<file path="config.mk">
export PLATFORM = asap7
export DESIGN_NAME = piso
export DESIGN_NICKNAME = d
export VERILOG_FILES = /design/src/rtl/piso.sv
export SDC_FILE = /design/constraint.sdc
export NUM_CORES = 1
export LEC_CHECK = 0
export BUFFER_PORTS_ARGS = -buffer_cell BUFx3_ASAP7_75t_R
export CAP_MARGIN = 40
export CORE_MARGIN = 2
export CORE_UTILIZATION = 50
export CORNER = BC
export DETAILED_ROUTE_END_ITERATION = 10
export GPL_TIMING_DRIVEN = 0
export PLACE_DENSITY = 0.67
export REMOVE_ABC_BUFFERS = 1
export SLEW_MARGIN = 20
export SYNTH_ARGS = -nofsm -noshare
export SYNTH_HDL_FRONTEND = slang
export SYNTH_SLANG_ARGS = --single-unit
</file>
<file path="constraint.sdc">
# times in ps, capacitances in fF
create_clock -name pclk_i -period 290 [get_ports pclk_i]
set_clock_uncertainty 15 [all_clocks]
set_input_delay 43.5 -clock pclk_i [delete_from_list [all_inputs] [get_ports pclk_i]]
set_output_delay 43.5 -clock pclk_i [all_outputs]
set_load 10 [all_outputs]
</file>
<file path="src/rtl/piso.sv">
// piso: buffers WIDTH-bit words in a FIFO and shifts each out LSB first over a serial valid/ready link.
// Latency: a word pushed into an empty FIFO at edge N has bit 0 on data_o after edge N+2; one idle cycle between words.
// Backpressure: ready_o drops while the FIFO is full; ready_i=0 freezes data_o/valid_o with no bit lost or repeated.

module piso_fifo #(
    parameter int WIDTH = 8,
    parameter int DEPTH = 8,
    parameter int AW    = $clog2(DEPTH)
) (
    input  logic             clk,
    input  logic             rst,
    input  logic             push,
    input  logic [WIDTH-1:0] wr_dat,
    input  logic             pop,
    output logic [WIDTH-1:0] rd_dat,
    output logic [AW:0]      count
);
    logic [WIDTH-1:0] mem [DEPTH];
    logic [AW-1:0]    wr_ptr;
    logic [AW-1:0]    rd_ptr;

    assign rd_dat = mem[rd_ptr];

    // DEPTH is a power of two, so pointers wrap by natural overflow.
    always_ff @(posedge clk) begin
        if (rst) begin
            wr_ptr <= '0;
            rd_ptr <= '0;
            count  <= '0;
        end else begin
            if (push) begin
                mem[wr_ptr] <= wr_dat;
                wr_ptr      <= wr_ptr + 1'b1;
            end
            if (pop) begin
                rd_ptr <= rd_ptr + 1'b1;
            end
            case ({push, pop})
                2'b10:   count <= count + 1'b1;
                2'b01:   count <= count - 1'b1;
                default: count <= count;
            endcase
        end
    end
endmodule

module piso #(
    parameter int         WIDTH                   = 8,
    parameter int         DEPTH                   = 8,
    parameter logic [2:0] S_FIFO_EMPTY            = 3'b001,
    parameter logic [2:0] S_RD_FIFO               = 3'b010,
    parameter logic [2:0] S_DRIVE_SERIAL_INTERFCE = 3'b100
) (
    input  logic             pclk_i,
    input  logic             rst_i,
    input  logic [WIDTH-1:0] data_i,
    input  logic             valid_i,
    output logic             ready_o,
    output logic             data_o,
    output logic             valid_o,
    input  logic             ready_i
);
    localparam int AW = $clog2(DEPTH);
    localparam int CW = (WIDTH > 1) ? $clog2(WIDTH) : 1;

    typedef enum logic [2:0] {
        ST_EMPTY = S_FIFO_EMPTY,
        ST_RD    = S_RD_FIFO,
        ST_DRIVE = S_DRIVE_SERIAL_INTERFCE
    } state_t;

    state_t           state;
    logic [WIDTH-1:0] shreg;
    logic [CW-1:0]    bit_cnt;
    logic [WIDTH-1:0] fifo_rd_dat;
    logic [AW:0]      fifo_count;
    logic             fifo_empty;
    logic             push;
    logic             pop;
    logic             last_bit;

    assign ready_o    = !rst_i && (fifo_count < (AW+1)'(DEPTH));
    assign push       = valid_i && ready_o;
    assign fifo_empty = (fifo_count == '0);
    assign pop        = (state == ST_RD) && !fifo_empty;
    assign last_bit   = (bit_cnt == CW'(WIDTH - 1));

    piso_fifo #(
        .WIDTH (WIDTH),
        .DEPTH (DEPTH),
        .AW    (AW)
    ) u_fifo (
        .clk    (pclk_i),
        .rst    (rst_i),
        .push   (push),
        .wr_dat (data_i),
        .pop    (pop),
        .rd_dat (fifo_rd_dat),
        .count  (fifo_count)
    );

    always_ff @(posedge pclk_i) begin
        if (rst_i) begin
            state   <= ST_EMPTY;
            shreg   <= '0;
            bit_cnt <= '0;
            valid_o <= 1'b0;
            data_o  <= 1'b0;
        end else begin
            case (state)
                ST_EMPTY: begin
                    valid_o <= 1'b0;
                    data_o  <= 1'b0;
                    if (!fifo_empty) begin
                        state <= ST_RD;
                    end
                end
                ST_RD: begin
                    if (fifo_empty) begin
                        state <= ST_EMPTY;
                    end else begin
                        shreg   <= fifo_rd_dat;
                        bit_cnt <= '0;
                        valid_o <= 1'b1;
                        data_o  <= fifo_rd_dat[0];
                        state   <= ST_DRIVE;
                    end
                end
                ST_DRIVE: begin
                    if (ready_i) begin
                        shreg   <= shreg >> 1;
                        bit_cnt <= bit_cnt + 1'b1;
                        if (last_bit) begin
                            valid_o <= 1'b0;
                            data_o  <= 1'b0;
                            // A push landing on this same edge still counts as queued work.
                            state   <= (!fifo_empty || push) ? ST_RD : ST_EMPTY;
                        end else begin
                            data_o <= shreg[1];
                        end
                    end
                end
                default: begin
                    state   <= ST_EMPTY;
                    valid_o <= 1'b0;
                    data_o  <= 1'b0;
                end
            endcase
        end
    end
endmodule

</file>
Word-level counts from Yosys, hierarchy flattened
Memory sizes are Yosys's and may differ from the RTL's. A register that Yosys moved wholly into a read port is not among the register bits.
Cells that the tools add are included.
{"block": "totals", "in_bits": 12, "ram_bits": 64, "latch_bits": 0, "wordCells": 64, "register_bits": 26, "output_inout_bits": 3, "romBits": 0, "n_memories": 1}
{"name": "u_fifo.mem", "depth": 8, "width": 8, "rd": 1, "rd_clocked_by_memory_dff": 1, "wr": 1, "line": "18", "rtl": "logic [WIDTH-1:0] mem [DEPTH];"}
{"block": "op_classes", "shifts": 0, "n_div": 0, "add_sub_neg": 5, "n_eq_ne": 10, "n_bitwise": 0, "magnitude_cmp": 1, "n_reduce_logical": 13, "n_mux": 26, "mul": 0}
{"operator": "two-way mux 3 bit", "count": 8}
{"operator": "two-way mux 8 bit", "count": 2}
{"operator": "one-hot mux 8 bit (2 select lines)", "count": 1}
{"operator": "adder 3 x 1 -> 3 bit (second input constant)", "count": 3}
{"operator": "two-way mux 1 bit", "count": 9}
{"operator": "one-hot mux 3 bit (3 select lines)", "count": 1}
{"operator": "AND reduction 3 bit", "count": 3}
{"operator": "!= test 2 bit (second input constant)", "count": 4}
{"operator": "one-hot mux 4 bit (2 select lines)", "count": 1}
{"operator": "equality test 3 bit (second input constant)", "count": 2}
{"operator": "one-hot mux 3 bit (2 select lines)", "count": 1}
{"operator": "adder 4 x 1 -> 4 bit (second input constant)", "count": 1}
{"operator": "zero test 4 bit", "count": 1}
{"operator": "less-than comparator 4 bit (second input constant)", "count": 1}
{"operator": "one-hot mux 1 bit (2 select lines)", "count": 2}
{"operator": "nonzero test 2 bit", "count": 2}
{"operator": "subtractor 4 x 1 -> 4 bit (second input constant)", "count": 1}
{"operator": "equality test 3 x 1 -> 1 bit (second input constant)", "count": 1}
{"operator": "equality test 3 x 2 -> 1 bit (second input constant)", "count": 1}
{"operator": "logical AND 1 bit", "count": 3}
{"operator": "equality test 2 x 1 -> 1 bit (second input constant)", "count": 1}
{"operator": "equality test 2 bit (second input constant)", "count": 1}
{"operator": "zero test 1 bit", "count": 2}
{"operator": "two-way mux 2 bit", "count": 1}
{"operator": "other kinds (2)", "count": 2}

Logic depth before layout (Yosys ltp)
Gate-level depths: netlist (run 1).
{"block": "depth", "word_depth": 8, "ltp_mapped": 9, "depth_no_buf": 8}

Hierarchy
A second synthesis (run 1) with hierarchy kept.
{"block": "hier_totals", "hier_cells": 512, "area_unflattened_um2": 68.205}
{"module": "piso_fifo", "cells_per_inst": 400, "area_each_um2": 54.077, "instances": 1}
{"module": "piso", "cells_per_inst": 112, "area_each_um2": 14.128, "instances": 1}

Worst setup path after synthesis (run 1)
Ideal clock, no wire load.
{"block": "synth_timing", "path_kind": "register to register", "start": "register u_fifo.count[3]", "end": "register u_fifo.count[2]", "setup_ps": 14.2, "stages_incl_launch_ff": 9, "setup_slack_ps": 68.6, "period_less_slack_ps": 221.4, "path_buffers": 0, "arrival_time_ps": 192.2, "path_cell_list": "DFFHQNx1 > AND4x2 > NOR3x1 > AND2x2 > FAx1 > INVx1 > AND3x1 > OR3x1 > AOI21x1"}
{"block": "synth_between", "elab_chain_cells": 5}
{"element": "start: declaration", "line": "16", "rtl": "output logic [AW:0] count"}
{"element": "start signal: assignment", "line": "39", "rtl": "2'b10: count <= count + 1'b1;"}
{"element": "start signal: assignment", "line": "40", "rtl": "2'b01: count <= count - 1'b1;"}
{"element": "start signal: assignment", "line": "41", "rtl": "default: count <= count;"}
{"element": "less-than comparator 4 bit or zero test 4 bit (tied branches)", "line": "82, 84"}
{"element": "logical AND 1 bit or zero test 1 bit (tied branches)", "line": "82, 85"}
{"element": "logical AND 1 bit, on equally long branches", "line": "83, 85"}
{"element": "equality test 2 x 1 -> 1 bit or equality test 2 bit (tied branches)", "line": "38", "rtl": "case ({push, pop})"}
{"element": "one-hot mux 4 bit (2 select lines) or nonzero test 2 bit (tied branches)"}
Several ways; a longest one is shown, not always the timed one.
A chain may end at the register's enable or synchronous reset.

Final worst setup path (run 1)
{"block": "layout_timing", "start": "input port rst_i", "end": "memory u_fifo.mem[7][4]"}
{"block": "layout_between", "elab_chain_cells": 6}
{"element": "start: declaration", "line": "55", "rtl": "input logic rst_i,"}
{"element": "zero test 1 bit", "line": "82", "rtl": "assign ready_o = !rst_i && (fifo_count < (AW+1)'(DEPTH));"}
{"element": "logical AND 1 bit", "line": "82"}
{"element": "logical AND 1 bit", "line": "83", "rtl": "assign push = valid_i && ready_o;"}
{"element": "two-way mux 1 bit", "line": "31", "rtl": "if (push) begin"}
{"element": "two-way mux 1 bit (*)", "line": "26", "rtl": "if (rst) begin"}
{"element": "two-way mux 1 bit (not written as such) (*)", "line": "32", "rtl": "mem[wr_ptr] <= wr_dat;"}
{"element": "end: declaration", "line": "18"}
Mark *: on every way between the ends. The rest lies on a longest branch, timed or not.

==> results of run 1 <==
cells by family after synthesis:
family          after synthesis  share of synthesized area
simple gates                173                      0.250
compound gates              139                      0.244
flops                        92                      0.430
buf+inv                      63                     0.0623
xor+xnor                      4                     0.0103
fa+ha+maj                     1                    0.00327
registers in the layout, indices dropped and copies added (netlist names), named ones only:
name / cells
state: 3
shreg: 7
u_fifo.mem: 64
u_fifo.rd_ptr: 3
data_o: 1
valid_o: 1
bit_cnt: 3
u_fifo.wr_ptr: 3
u_fifo.count: 4
power breakdown:
part	total [mW]	switching, mW	internal, mW
logic	0.273	0.116	0.157
clock network	0.321	0.161	0.160
registers	0.624	0.0512	0.573
cell type report:
cell class,count,area (um2),area share
clock buffers,14,1.81,0.0272
inverters,30,1.34,0.0202
multi-input cells,317,31.7,0.477
clock inverters,2,0.146,0.00219
repair buffers,26,2.30,0.0346
well taps,80,2.33,0.0351
flip-flops and latches,92,26.8,0.403
worst register-to-register path: cells and delay by family, from the launching register on:
kind / cells / stage delay, ps
AO/OA/AOI/OAI: 2 / 29
buffers and inverters: 2 / 74
flip-flops: 1 / 69
AND/OR/NAND/NOR: 2 / 59
per-layer routing:
metal / wire length, um / vias to the layer above / global-route usage
M2: 494 / 2249 / 0.139
M5: 29 / 0 / 0.0216
M6: 0 / 0 / 0
M7: 0 / - / 0
M3: 519 / 133 / 0.114
M4: 51 / 20 / 0.0141
M1: - / 1629 / -
per-stage QoR:
stage / TNS (ps) / total power [mW] / hold slack (ps)
2_1_floorplan: 0 / 0.877 / 23.2
3_3_place_gp: -1377 / 0.908 / 27.6
3_5_place_dp: -1122 / 0.913 / 28.1
4_1_cts: 0 / 1.22 / 0.372
5_1_grt: 0 / 1.25 / 3.13
6_report: 0 / 1.22 / 4.50
path summary, 6_finish.rpt:
| path | end | slack (ps) | cells past startpoint |
|---|---|---|---|
| setup / recovery | u_fifo.mem[7][4] | 20 | 7 |
| setup reg to reg | data_o | 34 | 6 |
| hold reg to reg | data_o | 28 | 1 |
| hold / removal | valid_o | 4 | 3 |
placed cells by master (no fill, tap or decap), drive strengths merged, types with 7 or more instances in the layout:
cell type | synthesis | layout
AND2 | 19 | 19
AND3 | 13 | 13
AND4 | 8 | 8
AO21 | 49 | 49
AO32 | 7 | 7
AOI211 | 9 | 9
BUF | 33 | 40
DFFHQN | 92 | 92
INV | 30 | 32
NAND2 | 63 | 63
NOR2 | 36 | 36
OA21 | 34 | 34
OA211 | 20 | 20
OR2 | 11 | 11
OR3 | 14 | 14
==> impl_metrics.sql, run 1 <==
INSERT INTO impl_metrics (metric_group, metric, value, unit) VALUES
('cts', 'cts_tree', 'done', ''),
('timing', 'worst_slack', '20.4', 'ps'),
('floorplan', 'pin_count', '15', ''),
('placement', 'dp_cells', '535', ''),
('layout', 'synthesis_to_finish_area_growth', '6.47', '%'),
('layout', 'number_of_diodes_added_for_antenna_fixing', '0', ''),
('global_routing', 'vias_in_the_first_global_route', '3610', ''),
('floorplan', 'initial_utilization', '0.520', ''),
('timing', 'max_slew.worst_pin.slew', '124', 'ps'),
('cts', 'cts_hold_buf', '9', ''),
('cts', 'cts-buffers-inserted', '9', ''),
('synth', 'yosysMostFrequentCell', 'DFFHQNx1_ASAP7_75t_R', ''),
('flow_run', 'maxCapViolations', '0', ''),
('timing', 'layout_worst_path_cycle_share', '0.930', ''),
('route', 'vias_per_cell', '7.19', ''),
('timing', 'timing.max_slew.rel_slack', '0.613', ''),
('global_routing', 'grtUsageTotal', '0.0594', ''),
('synth', 'yosysTopAreaCell', 'DFFHQNx1_ASAP7_75t_R', ''),
('layout', 'final_layout_size_suffix_gt1_frac', '0.299', ''),
('synth', 'synth_top_flop_cell', 'DFFHQNx1_ASAP7_75t_R', ''),
('global_routing', 'grt_pass1_wl', '1760', 'um'),
('synth', 'yosys.cell_types.count', '35', ''),
('timing', 'grt_setup_unrepaired', 'no', ''),
('layout', 'final_net_count', '489', ''),
('placement', 'gp_congestion', '0.535', ''),
('critical_path', 'worst_setup_path_end_kind', 'flop', ''),
('synth', 'synth_common_cells', '92 x DFFHQNx1_ASAP7_75t_R, 63 x NAND2x1_ASAP7_75t_R, 49 x AO21x1_ASAP7_75t_R', ''),
('layout', 'final_util', '0.554', ''),
('synth', 'synth.yosys.warnings', '1', ''),
('route', 'wire_per_inst', '1.95', 'um'),
('hold_path', 'hold_path.startpoint', 'rst_i', ''),
('pwr', 'power.static_leakage', '43.2', 'nW'),
('critical_path', 'worst_path_dominant_cell_family', 'simple AND/OR/NAND/NOR gates', ''),
('critical_path', 'critical_path.startpoint', 'rst_i', ''),
('cts', 'root_driver', 'BUFx4_ASAP7_75t_R', ''),
('timing', 'report.final.hold_viol_count', '0', ''),
('placement', 'dp_hpwl', '693', 'um'),
('critical_path', 'peak_fanout_along_the_critical_path', '27', ''),
('timing', 'setup_viol', '0', ''),
('critical_path', 'type_of_the_worst_setup_path', 'in -> reg', ''),
('cts', 'insertion_delay', '48', 'ps'),
('route', 'wire_length_after_detailed_routing', '1100', 'um'),
('global_routing', 'grt_start_max_net_pins', '28', ''),
('synth', 'yosysSeqAreaShare', '0.430', ''),
('pwr', 'power_density_normalized_to_cell_area', '18300', 'nW/um2'),
('synth', 'cells_taking_the_most_area_after_synthesis', 'DFFHQNx1_ASAP7_75t_R 43%, NAND2x1_ASAP7_75t_R 8.8%, AO21x1_ASAP7_75t_R 6.9%', ''),
('layout', 'design_area', '66.5', 'um2'),
('cts', 'cts.sinks', '92', ''),
('synth', 'synth_top_area_share', '0.430', ''),
('floorplan', 'die-area', '230', 'um2'),
('critical_path', 'critical_path.slowest_cell', 'OR4x1_ASAP7_75t_R', ''),
('timing', 'final_period_minus_worst_setup_slack', '270', 'ps'),
('synth', 'syn_area_per_cell', '0.132', 'um2'),
('cts', 'cts-root-to-sink-buffers', '2', ''),
('hold_path', 'worst_hold_path_type', 'in -> reg', ''),
('critical_path', 'setup.worst_path.start_class', 'input pin', ''),
('placement', 'io_buffer_count', '14', ''),
('critical_path', 'arrival', '294', 'ps'),
('floorplan', 'die_width', '15.2', 'um'),
('synth', 'synth_async_reset_ratio', '0', ''),
('layout', 'fillCellCount', '630', ''),
('floorplan', 'core_region_area', '120', 'um2'),
('route', 'detailedRoute.firstPassIterationCount', '3', ''),
('cts', 'clk_transition_reported_paths', '21', 'ps'),
('route', 'final_antenna_net_count', '0', ''),
('layout', 'finish.cell_count_without_fillers', '561', ''),
('placement', 'place_ws', '-20.9', 'ps'),
('route', 'drcViolationCount', '0', ''),
('timing', 'report.final.slew_viol_count', '0', ''),
('run_status', 'outcome', 'complete, no violations', ''),
('timing', 'fmax', '3710', 'MHz');
No activity file was read; power rests on OpenSTA's default activity.
==> inputs of run 2 (changes only) <==
PLACE_DENSITY = 0.69   (was 0.67)
SYNTH_HIERARCHICAL = 1   (was unset)
SYNTH_MINIMUM_KEEP_SIZE = 0   (was unset)
==> run 2 against run 1 <==
Net effect: sequential share of layout area fell by 2.0 points; register-to-register slack got worse by 23 ps; area after synthesis rose by 9.2%; setup slack got worse by 9.2 ps; synthesized cell count rose by 8.5%; count of clock-buffer cells in the layout rose by 1; flip-flop and latch count did not move; combinational power fell by 26%; first-iteration DRC count fell by 11%; non-clock buffer count did not move; clock power fell by 14%; critical endpoint is now data_o.
==> impl_metrics.sql, run 2 <==
INSERT INTO impl_metrics (metric_group, metric, value, unit) VALUES
('flow_run', 'maxCapViolations', '0', ''),
('layout', 'largest_register_ff_count', '64', ''),
('synth', 'cells_taking_the_most_area_after_synthesis', 'DFFHQNx1_ASAP7_75t_R 39%, NAND2x1_ASAP7_75t_R 11%, OA21x2_ASAP7_75t_R 9.7%', ''),
('timing', 'fin_tns_setup', '0', 'ps'),
('synth', 'synth-simple-area-share', '0.236', ''),
('synth', 'largest_family_of_logic_cells_by_synthesized_area', 'compound AO/OA/AOI/OAI gates', ''),
('pwr', 'p_switching', '0.271', 'mW'),
('route', 'wire_per_inst', '1.85', 'um'),
('route', 'vias', '4186', ''),
('timing', 'report.final.hold_viol_count', '0', ''),
('global_routing', 'grt.m4_usage', '0.0149', ''),
('cts', 'cts-buffers-inserted', '9', ''),
('floorplan', 'pin_count', '15', ''),
('run_status', 'outcome', 'complete, no violations', ''),
('route', 'drcViolationCount', '0', ''),
('route', 'wire_length_after_detailed_routing', '1120', 'um'),
('global_routing', 'overflow', '0', ''),
('placement', 'io_buffer_count', '14', ''),
('global_routing', 'grt_pass1_wl', '1840', 'um'),
('critical_path', 'setup.worst_path.start_class', 'flop', ''),
('timing', 'final_period_minus_worst_setup_slack', '279', 'ps'),
('global_routing', 'm2_usage', '0.131', ''),
('cts', 'clock_tree.htree_level_count', '3', ''),
('floorplan', 'core_region_area', '132', 'um2'),
('synth', 'syn_area_per_cell', '0.133', 'um2'),
('global_routing', 'grtUsageTotal', '0.0574', ''),
('floorplan', 'die_width', '15.7', 'um'),
('pwr', 'power.static_leakage', '47.1', 'nW'),
('cts', 'clk_transition_reported_paths', '19', 'ps'),
('global_routing', 'vias_in_the_first_global_route', '3896', ''),
('synth', 'synthesized_area_fraction_occupied_by_adder_cells', '0.00299', ''),
('synth', 'yosysSeqAreaShare', '0.393', ''),
('cts', 'root_driver', 'BUFx4_ASAP7_75t_R', ''),
('synth', 'synthesis.area', '68.2', 'um2'),
('layout', 'synthesis_to_finish_area_growth', '2.52', '%'),
('floorplan', 'fp_rows', '42', ''),
('synth', 'synth.ff_latch_count', '92', ''),
('layout', 'layout_common_cells', '91 x DFFHQNx1_ASAP7_75t_R, 86 x NAND2x1_ASAP7_75t_R, 65 x OA21x2_ASAP7_75t_R, 52 x INVx1_ASAP7_75t_R, 32 x OA211x2_ASAP7_75t_R', ''),
('synth', 'fraction_of_the_mapped_netlist_area_in_compound_gates', '0.242', ''),
('pwr', 'clock_power_share', '0.259', ''),
('cts', 'cts_tree', 'done', ''),
('timing', 'timing.max_slew.rel_slack', '0.626', ''),
('synth', 'yosys.cell_types.count', '39', ''),
('timing', 'max_slew.worst_pin.slew', '120', 'ps'),
('route', 'detailedRoute.firstPassIterationCount', '3', ''),
('synth', 'synth_top_flop_cell', 'DFFHQNx1_ASAP7_75t_R', ''),
('pwr', 'power_density_normalized_to_cell_area', '15200', 'nW/um2'),
('placement', 'dp_cells', '578', ''),
('placement', 'dp_hpwl', '739', 'um'),
('synth', 'yosysTopAreaCell', 'DFFHQNx1_ASAP7_75t_R', ''),
('critical_path', 'type_of_the_worst_setup_path', 'reg -> reg', ''),
('pwr', 'part_of_the_power_in_combinational_logic', '0.191', ''),
('layout', 'registers.top_by_ff_count', 'u_fifo/mem', ''),
('route', 'final_antenna_net_count', '0', ''),
('timing', 'report.final.slew_viol_count', '0', ''),
('cts', 'post-cts-setup-buffers', '0', ''),
('timing', 'layout_worst_path_cycle_share', '0.961', ''),
('synth', 'synth.yosys.warnings', '33', ''),
('layout', 'number_of_diodes_added_for_antenna_fixing', '0', ''),
('timing', 'setup_viol', '0', ''),
('layout', 'finish.cell_count_without_fillers', '603', ''),
('cts', 'cts.sinks', '92', ''),
('placement', 'gp_congestion', '0.535', ''),
('pwr', 'power.switching_fraction', '0.255', ''),
('pwr', 'max-vdd-ir-drop', '0.00363', 'V'),
('route', 'drtIter0Drc', '85', ''),
('pwr', 'sequential_share_of_power', '0.550', ''),
('layout', 'final_layout_size_suffix_gt1_frac', '0.355', ''),
('critical_path', 'arrival', '310', 'ps'),
('floorplan', 'die_height', '15.7', 'um'),
('timing', 'fmax', '3590', 'MHz'),
('synth', 'yosysMostFrequentCell', 'DFFHQNx1_ASAP7_75t_R', ''),
('layout', 'layout_top_registers', 'u_fifo/mem (64), shreg (7), u_fifo/count (4)', ''),
('timing', 'finalHoldWorstSlack', '9.71', 'ps'),
('layout', 'final_net_count', '527', ''),
('route', 'vias_per_cell', '6.94', ''),
('global_routing', 'gr-usage-m3', '0.115', ''),
('critical_path', 'peak_fanout_along_the_critical_path', '19', ''),
('layout', 'commonest_non_fill_non_tap_cell_in_the_layout', 'DFFHQNx1_ASAP7_75t_R', ''),
('synth', 'synth_xor_xnor_area_share', '0.0165', ''),
('hold_path', 'worst_hold_path_type', 'in -> reg', ''),
('critical_path', 'worst_setup_path_end_kind', 'flop', ''),
('synth', 'synth_top_area_share', '0.393', ''),
('synth', 'synth_common_cells', '92 x DFFHQNx1_ASAP7_75t_R, 86 x NAND2x1_ASAP7_75t_R, 65 x OA21x2_ASAP7_75t_R', ''),
('global_routing', 'grt_start_max_net_pins', '20', ''),
('cts', 'cts-root-to-sink-buffers', '2', ''),
('critical_path', 'register_to_register_path_setup_slack', '11', 'ps'),
('cts', 'insertion_delay', '48', 'ps'),
('synth', 'synth_async_reset_ratio', '0', ''),
('pwr', 'fin_total_pwr', '1.06', 'mW'),
('timing', 'grt_setup_unrepaired', 'no', ''),
('floorplan', 'die-area', '246', 'um2'),
('synth', 'post_synthesis_instance_total', '512', ''),
('floorplan', 'initial_utilization', '0.518', ''),
('critical_path', 'cp.required', '321', 'ps'),
('pwr', 'p_int', '0.791', 'mW'),
('global_routing', 'busiest_layer', 'M2', '');
## run 2: changes by cell type after synthesis, moves of 8 or more
cell / delta
NAND2x1_ASAP7_75t_R: +23
BUFx12f_ASAP7_75t_R: +8
OA21x2_ASAP7_75t_R: +31
AO21x1_ASAP7_75t_R: -25
BUFx2_ASAP7_75t_R: -12
AND2x2_ASAP7_75t_R: -10
INVx1_ASAP7_75t_R: +24
BUFx6f_ASAP7_75t_R: +10
OA211x2_ASAP7_75t_R: +12
NOR2x1_ASAP7_75t_R: -24
## run 2: kinds of logic (layout without fill, tap and decap cells)
family	after synthesis	after routing
compound gates	148	148
simple gates	173	173
buf+inv	91	98
flops	92	92
xor+xnor	7	7
fa+ha+maj	1	1
## run 2: power groups by stage
stage | logic (mW) | clock network [mW] | registers, mW
floorplan | 0.175 | 0 | 0.601
global placement | 0.197 | 0 | 0.603
detailed placement | 0.200 | 0 | 0.603
CTS | 0.203 | 0.277 | 0.585
global route | 0.213 | 0.292 | 0.587
finish | 0.203 | 0.275 | 0.584
## run 2: metrics by stage
stage               cell area (um2)  setup WS [ps]   util
floorplan                      63.3          -26.1      -
global placement               67.0          -82.9  0.509
detailed placement             67.7          -9.93  0.514
CTS                            69.9           10.7  0.531
global route                   69.9           3.38  0.531
finish                         69.9           11.3  0.531
## run 2: path summary, 6_finish.rpt
check             from               end  cells after the start
max               flop            data_o                      8
min          data_i[3]  u_fifo/mem[1][3]                      3
max reg2reg       flop            data_o                      8
min reg2reg    valid_o           valid_o                      1
## run 2: layout make-up
type,count,area [um2]
fillers,657,61.7
multi-input cells,329,33.9
well taps,84,2.45
inverters,56,2.60
clock inverters,1,0.0729
clock buffers,15,1.52
repair buffers,26,2.55
flip-flops and latches,92,26.8
## run 2: worst max-delay path: stages (launching register included)
cell and delay, ps:
DFFHQNx2_ASAP7_75t_R 65, BUFx12_ASAP7_75t_R 31, INVx2_ASAP7_75t_R 25, OA211x2_ASAP7_75t_R 37
OR3x1_ASAP7_75t_R 20, OA21x2_ASAP7_75t_R 13, AND4x1_ASAP7_75t_R 13, OR4x1_ASAP7_75t_R 26
OA211x2_ASAP7_75t_R 26
## run 2: layer usage
metal / vias up / wire length, um
M1: 1731 / -
M4: 18 / 65
M3: 145 / 551
M5: 0 / 21
M7: - / 0
M6: 0 / 0
M2: 2292 / 479
## run 2: what timing repair did
item / CTS / global route
hold endpoints to repair: 64 / 1
hold buffers: 8 / 1
endpoints found under the setup margin: 2 / 0
gates resized for setup: 1 / 0
==> inputs of run 3 (changes only) <==
CORE_MARGIN = 1.5   (was 2)
==> run 3 against run 2 <==
Net effect: wire length grew 1.6%; sequential power is essentially flat; first-iteration DRC count grew 5.9%; die area shrank 12%; worst hold slack is essentially flat; non-clock buffer count grew 1; via count grew 2.2%; critical endpoint unchanged; highest routed layer unchanged.
==> impl_metrics.sql, run 3 (synthesis results as in run 2) <==
INSERT INTO impl_metrics (metric_group, metric, value, unit) VALUES
('run_status', 'outcome', 'complete, no violations', ''),
('cts', 'cts_tree', 'done', ''),
('global_routing', 'overflow', '0', ''),
('pwr', 'part_of_the_power_in_combinational_logic', '0.185', ''),
('critical_path', 'worst_setup_path_end_kind', 'flop', ''),
('cts', 'insertion_delay', '48', 'ps'),
('placement', 'io_buffer_count', '14', ''),
('global_routing', 'grtUsageTotal', '0.0669', ''),
('pwr', 'p_int', '0.822', 'mW'),
('route', 'vias_per_cell', '7.09', ''),
('critical_path', 'timing.critical_path.slowest_cell_delay', '68', 'ps'),
('hold_path', 'holdPathStages', '3', ''),
('floorplan', 'die-area', '215', 'um2'),
('critical_path', 'setup.worst_path.start_class', 'flop', ''),
('route', 'vias', '4280', ''),
('route', 'final_antenna_net_count', '0', ''),
('global_routing', 'vias_in_the_first_global_route', '3893', ''),
('timing', 'report.final.hold_viol_count', '0', ''),
('global_routing', 'grt_start_max_net_pins', '20', ''),
('layout', 'final_layout_size_suffix_gt1_frac', '0.356', ''),
('hold_path', 'worst_hold_path_type', 'in -> reg', ''),
('pwr', 'sequential_share_of_power', '0.529', ''),
('hold_path', 'hold_path.startpoint', 'data_i[2]', ''),
('floorplan', 'initial_utilization', '0.516', ''),
('placement', 'dp_hpwl', '735', 'um'),
('cts', 'cts-buffers-inserted', '9', ''),
('floorplan', 'die_width', '14.7', 'um'),
('critical_path', 'ff2ff_path_depth', '8', ''),
('pwr', 'fin_total_pwr', '1.10', 'mW'),
('timing', 'max_slew.worst_pin.slew', '120', 'ps'),
('layout', 'number_of_diodes_added_for_antenna_fixing', '0', ''),
('layout', 'registers.top_by_ff_count', 'u_fifo/mem', ''),
('layout', 'largest_register_ff_count', '64', ''),
('critical_path', 'r2r_end', 'data_o', ''),
('timing', 'layout_worst_path_cycle_share', '0.968', ''),
('layout', 'layout_common_cells', '91 x DFFHQNx1_ASAP7_75t_R, 86 x NAND2x1_ASAP7_75t_R, 65 x OA21x2_ASAP7_75t_R, 52 x INVx1_ASAP7_75t_R, 32 x OA211x2_ASAP7_75t_R', ''),
('cts', 'cts-root-to-sink-buffers', '2', ''),
('timing', 'report.final.slew_viol_count', '0', ''),
('layout', 'final_util', '0.531', ''),
('critical_path', 'arrival', '314', 'ps'),
('layout', 'layout_top_registers', 'u_fifo/mem (64), shreg (7), u_fifo/count (4)', ''),
('route', 'drcViolationCount', '0', ''),
('critical_path', 'cp.required', '324', 'ps'),
('floorplan', 'core_region_area', '132', 'um2'),
('pwr', 'clock_power_share', '0.286', ''),
('layout', 'final_net_count', '528', ''),
('pwr', 'max-vdd-ir-drop', '0.00479', 'V'),
('cts', 'cts.sinks', '92', ''),
('placement', 'gp_congestion', '0.523', ''),
('timing', 'setup_viol', '0', ''),
('route', 'detailedRoute.firstPassIterationCount', '4', ''),
('global_routing', 'grt_pass1_wl', '1850', 'um'),
('cts', 'clock_tree.htree_level_count', '3', ''),
('critical_path', 'crit_path_cell_trace', 'BUFx10 > INVx1 > OA211x2 > AO21x1 > OA21x2 > AND4x1 > OR4x1 > OA211x2', ''),
('pwr', 'power.switching_fraction', '0.254', ''),
('cts', 'root_driver', 'BUFx4_ASAP7_75t_R', ''),
('flow_run', 'maxCapViolations', '0', ''),
('critical_path', 'critical_path.slowest_cell', 'DFFHQNx1_ASAP7_75t_R', ''),
('route', 'wire_per_inst', '1.88', 'um'),
('timing', 'fmax', '3560', 'MHz'),
('critical_path', 'critical-path-top-cell-by-count', 'OA211x2_ASAP7_75t_R', ''),
('floorplan', 'fp_rows', '42', ''),
('hold_path', 'whs_endpoint', 'u_fifo/mem[1][2]', ''),
('route', 'wire_length_after_detailed_routing', '1140', 'um'),
('critical_path', 'register_to_register_path_setup_slack', '9', 'ps'),
('timing', 'final_period_minus_worst_setup_slack', '281', 'ps'),
('critical_path', 'peak_fanout_along_the_critical_path', '17', ''),
('timing', 'timing.max_slew.rel_slack', '0.626', ''),
('pwr', 'p_switching', '0.280', 'mW'),
('timing', 'grt_setup_unrepaired', 'no', ''),
('floorplan', 'die_height', '14.7', 'um'),
('floorplan', 'pin_count', '15', ''),
('layout', 'commonest_non_fill_non_tap_cell_in_the_layout', 'DFFHQNx1_ASAP7_75t_R', ''),
('critical_path', 'type_of_the_worst_setup_path', 'reg -> reg', ''),
('route', 'drtIter0Drc', '90', ''),
('cts', 'clk_transition_reported_paths', '20', 'ps'),
('layout', 'synthesis_to_finish_area_growth', '3.06', '%'),
('pwr', 'power_density_normalized_to_cell_area', '15700', 'nW/um2'),
('layout', 'fillCellCount', '684', ''),
('pwr', 'power.static_leakage', '47.4', 'nW');
-- run 3: cell count changes in the layout (fill, tap and decap cells not counted) --
cell                delta
BUFx12_ASAP7_75t_R     -3
BUFx24_ASAP7_75t_R     +1
BUFx10_ASAP7_75t_R     +2
INVx3_ASAP7_75t_R      +1
BUFx2_ASAP7_75t_R      -4
BUFx4f_ASAP7_75t_R     +3
BUFx3_ASAP7_75t_R      +1
-- run 3: through the flow --
stage               setup slack, ps  cells  area, um2  hold slack, ps  setup TNS (ps)
global route                   3.15    604       70.3            7.31               0
detailed placement            -14.1    578       67.6            24.0           -21.3
CTS                            6.30    603       70.2            7.82               0
global placement              -82.7    575       67.0            23.5            -485
finish                         9.30    604       70.3            9.68               0
floorplan                     -26.1    477       63.3            21.7           -49.4
-- run 3: worst max-delay path by stage --
stage	from	to	slack (ps)	depth (start not counted)
after floorplan	flop	data_o	-26	7
after global placement	flop	data_o	-83	7
after detailed placement	flop	data_o	-14	8
after CTS	flop	data_o	6	8
after global routing	flop	data_o	3	8
final	flop	data_o	9	8
-- run 3: timing repair --
action / in CTS / in global routing
endpoints found under the setup margin: 2 / 1
hold buffers: 9 / 0
setup buffers: 0 / 1
gates resized for setup: 1 / 0
hold endpoints to repair: 66 / 0
-- run 3: final cells by class --
type | instances | area [um2] | area share
multi-input combinational | 329 | 33.9 | 0.482
tap | 84 | 2.45 | 0.0348
sequential | 92 | 26.8 | 0.382
inverter | 56 | 2.60 | 0.0369
timing repair buffer | 27 | 2.58 | 0.0367
clock inverter | 2 | 0.146 | 0.00207
clock buffer | 14 | 1.78 | 0.0253
-- run 3: per-layer routing --
metal,global-route usage,wire length (um),vias to the layer above
M7,0,0,-
M6,0,0,0
M5,0.0209,23,0
M4,0.0145,58,23
M3,0.137,561,170
M2,0.152,492,2354
M1,-,-,1733
-- run 3: critical path, delay by kind of cell, from the launching register on --
kind,cells,cell delay [ps]
buffers and inverters,2,55
DFF,1,68
and+or+nand+nor,2,40
AOI/OAI and AO/OA,4,95
-- run 3: power groups by stage --
stage | Sequential (mW) | Clock, mW | Combinational [mW]
after CTS | 0.584 | 0.319 | 0.203
after global routing | 0.586 | 0.332 | 0.213
after detailed placement | 0.603 | 0 | 0.200
final | 0.584 | 0.315 | 0.204
after floorplan | 0.601 | 0 | 0.175
after global placement | 0.603 | 0 | 0.197
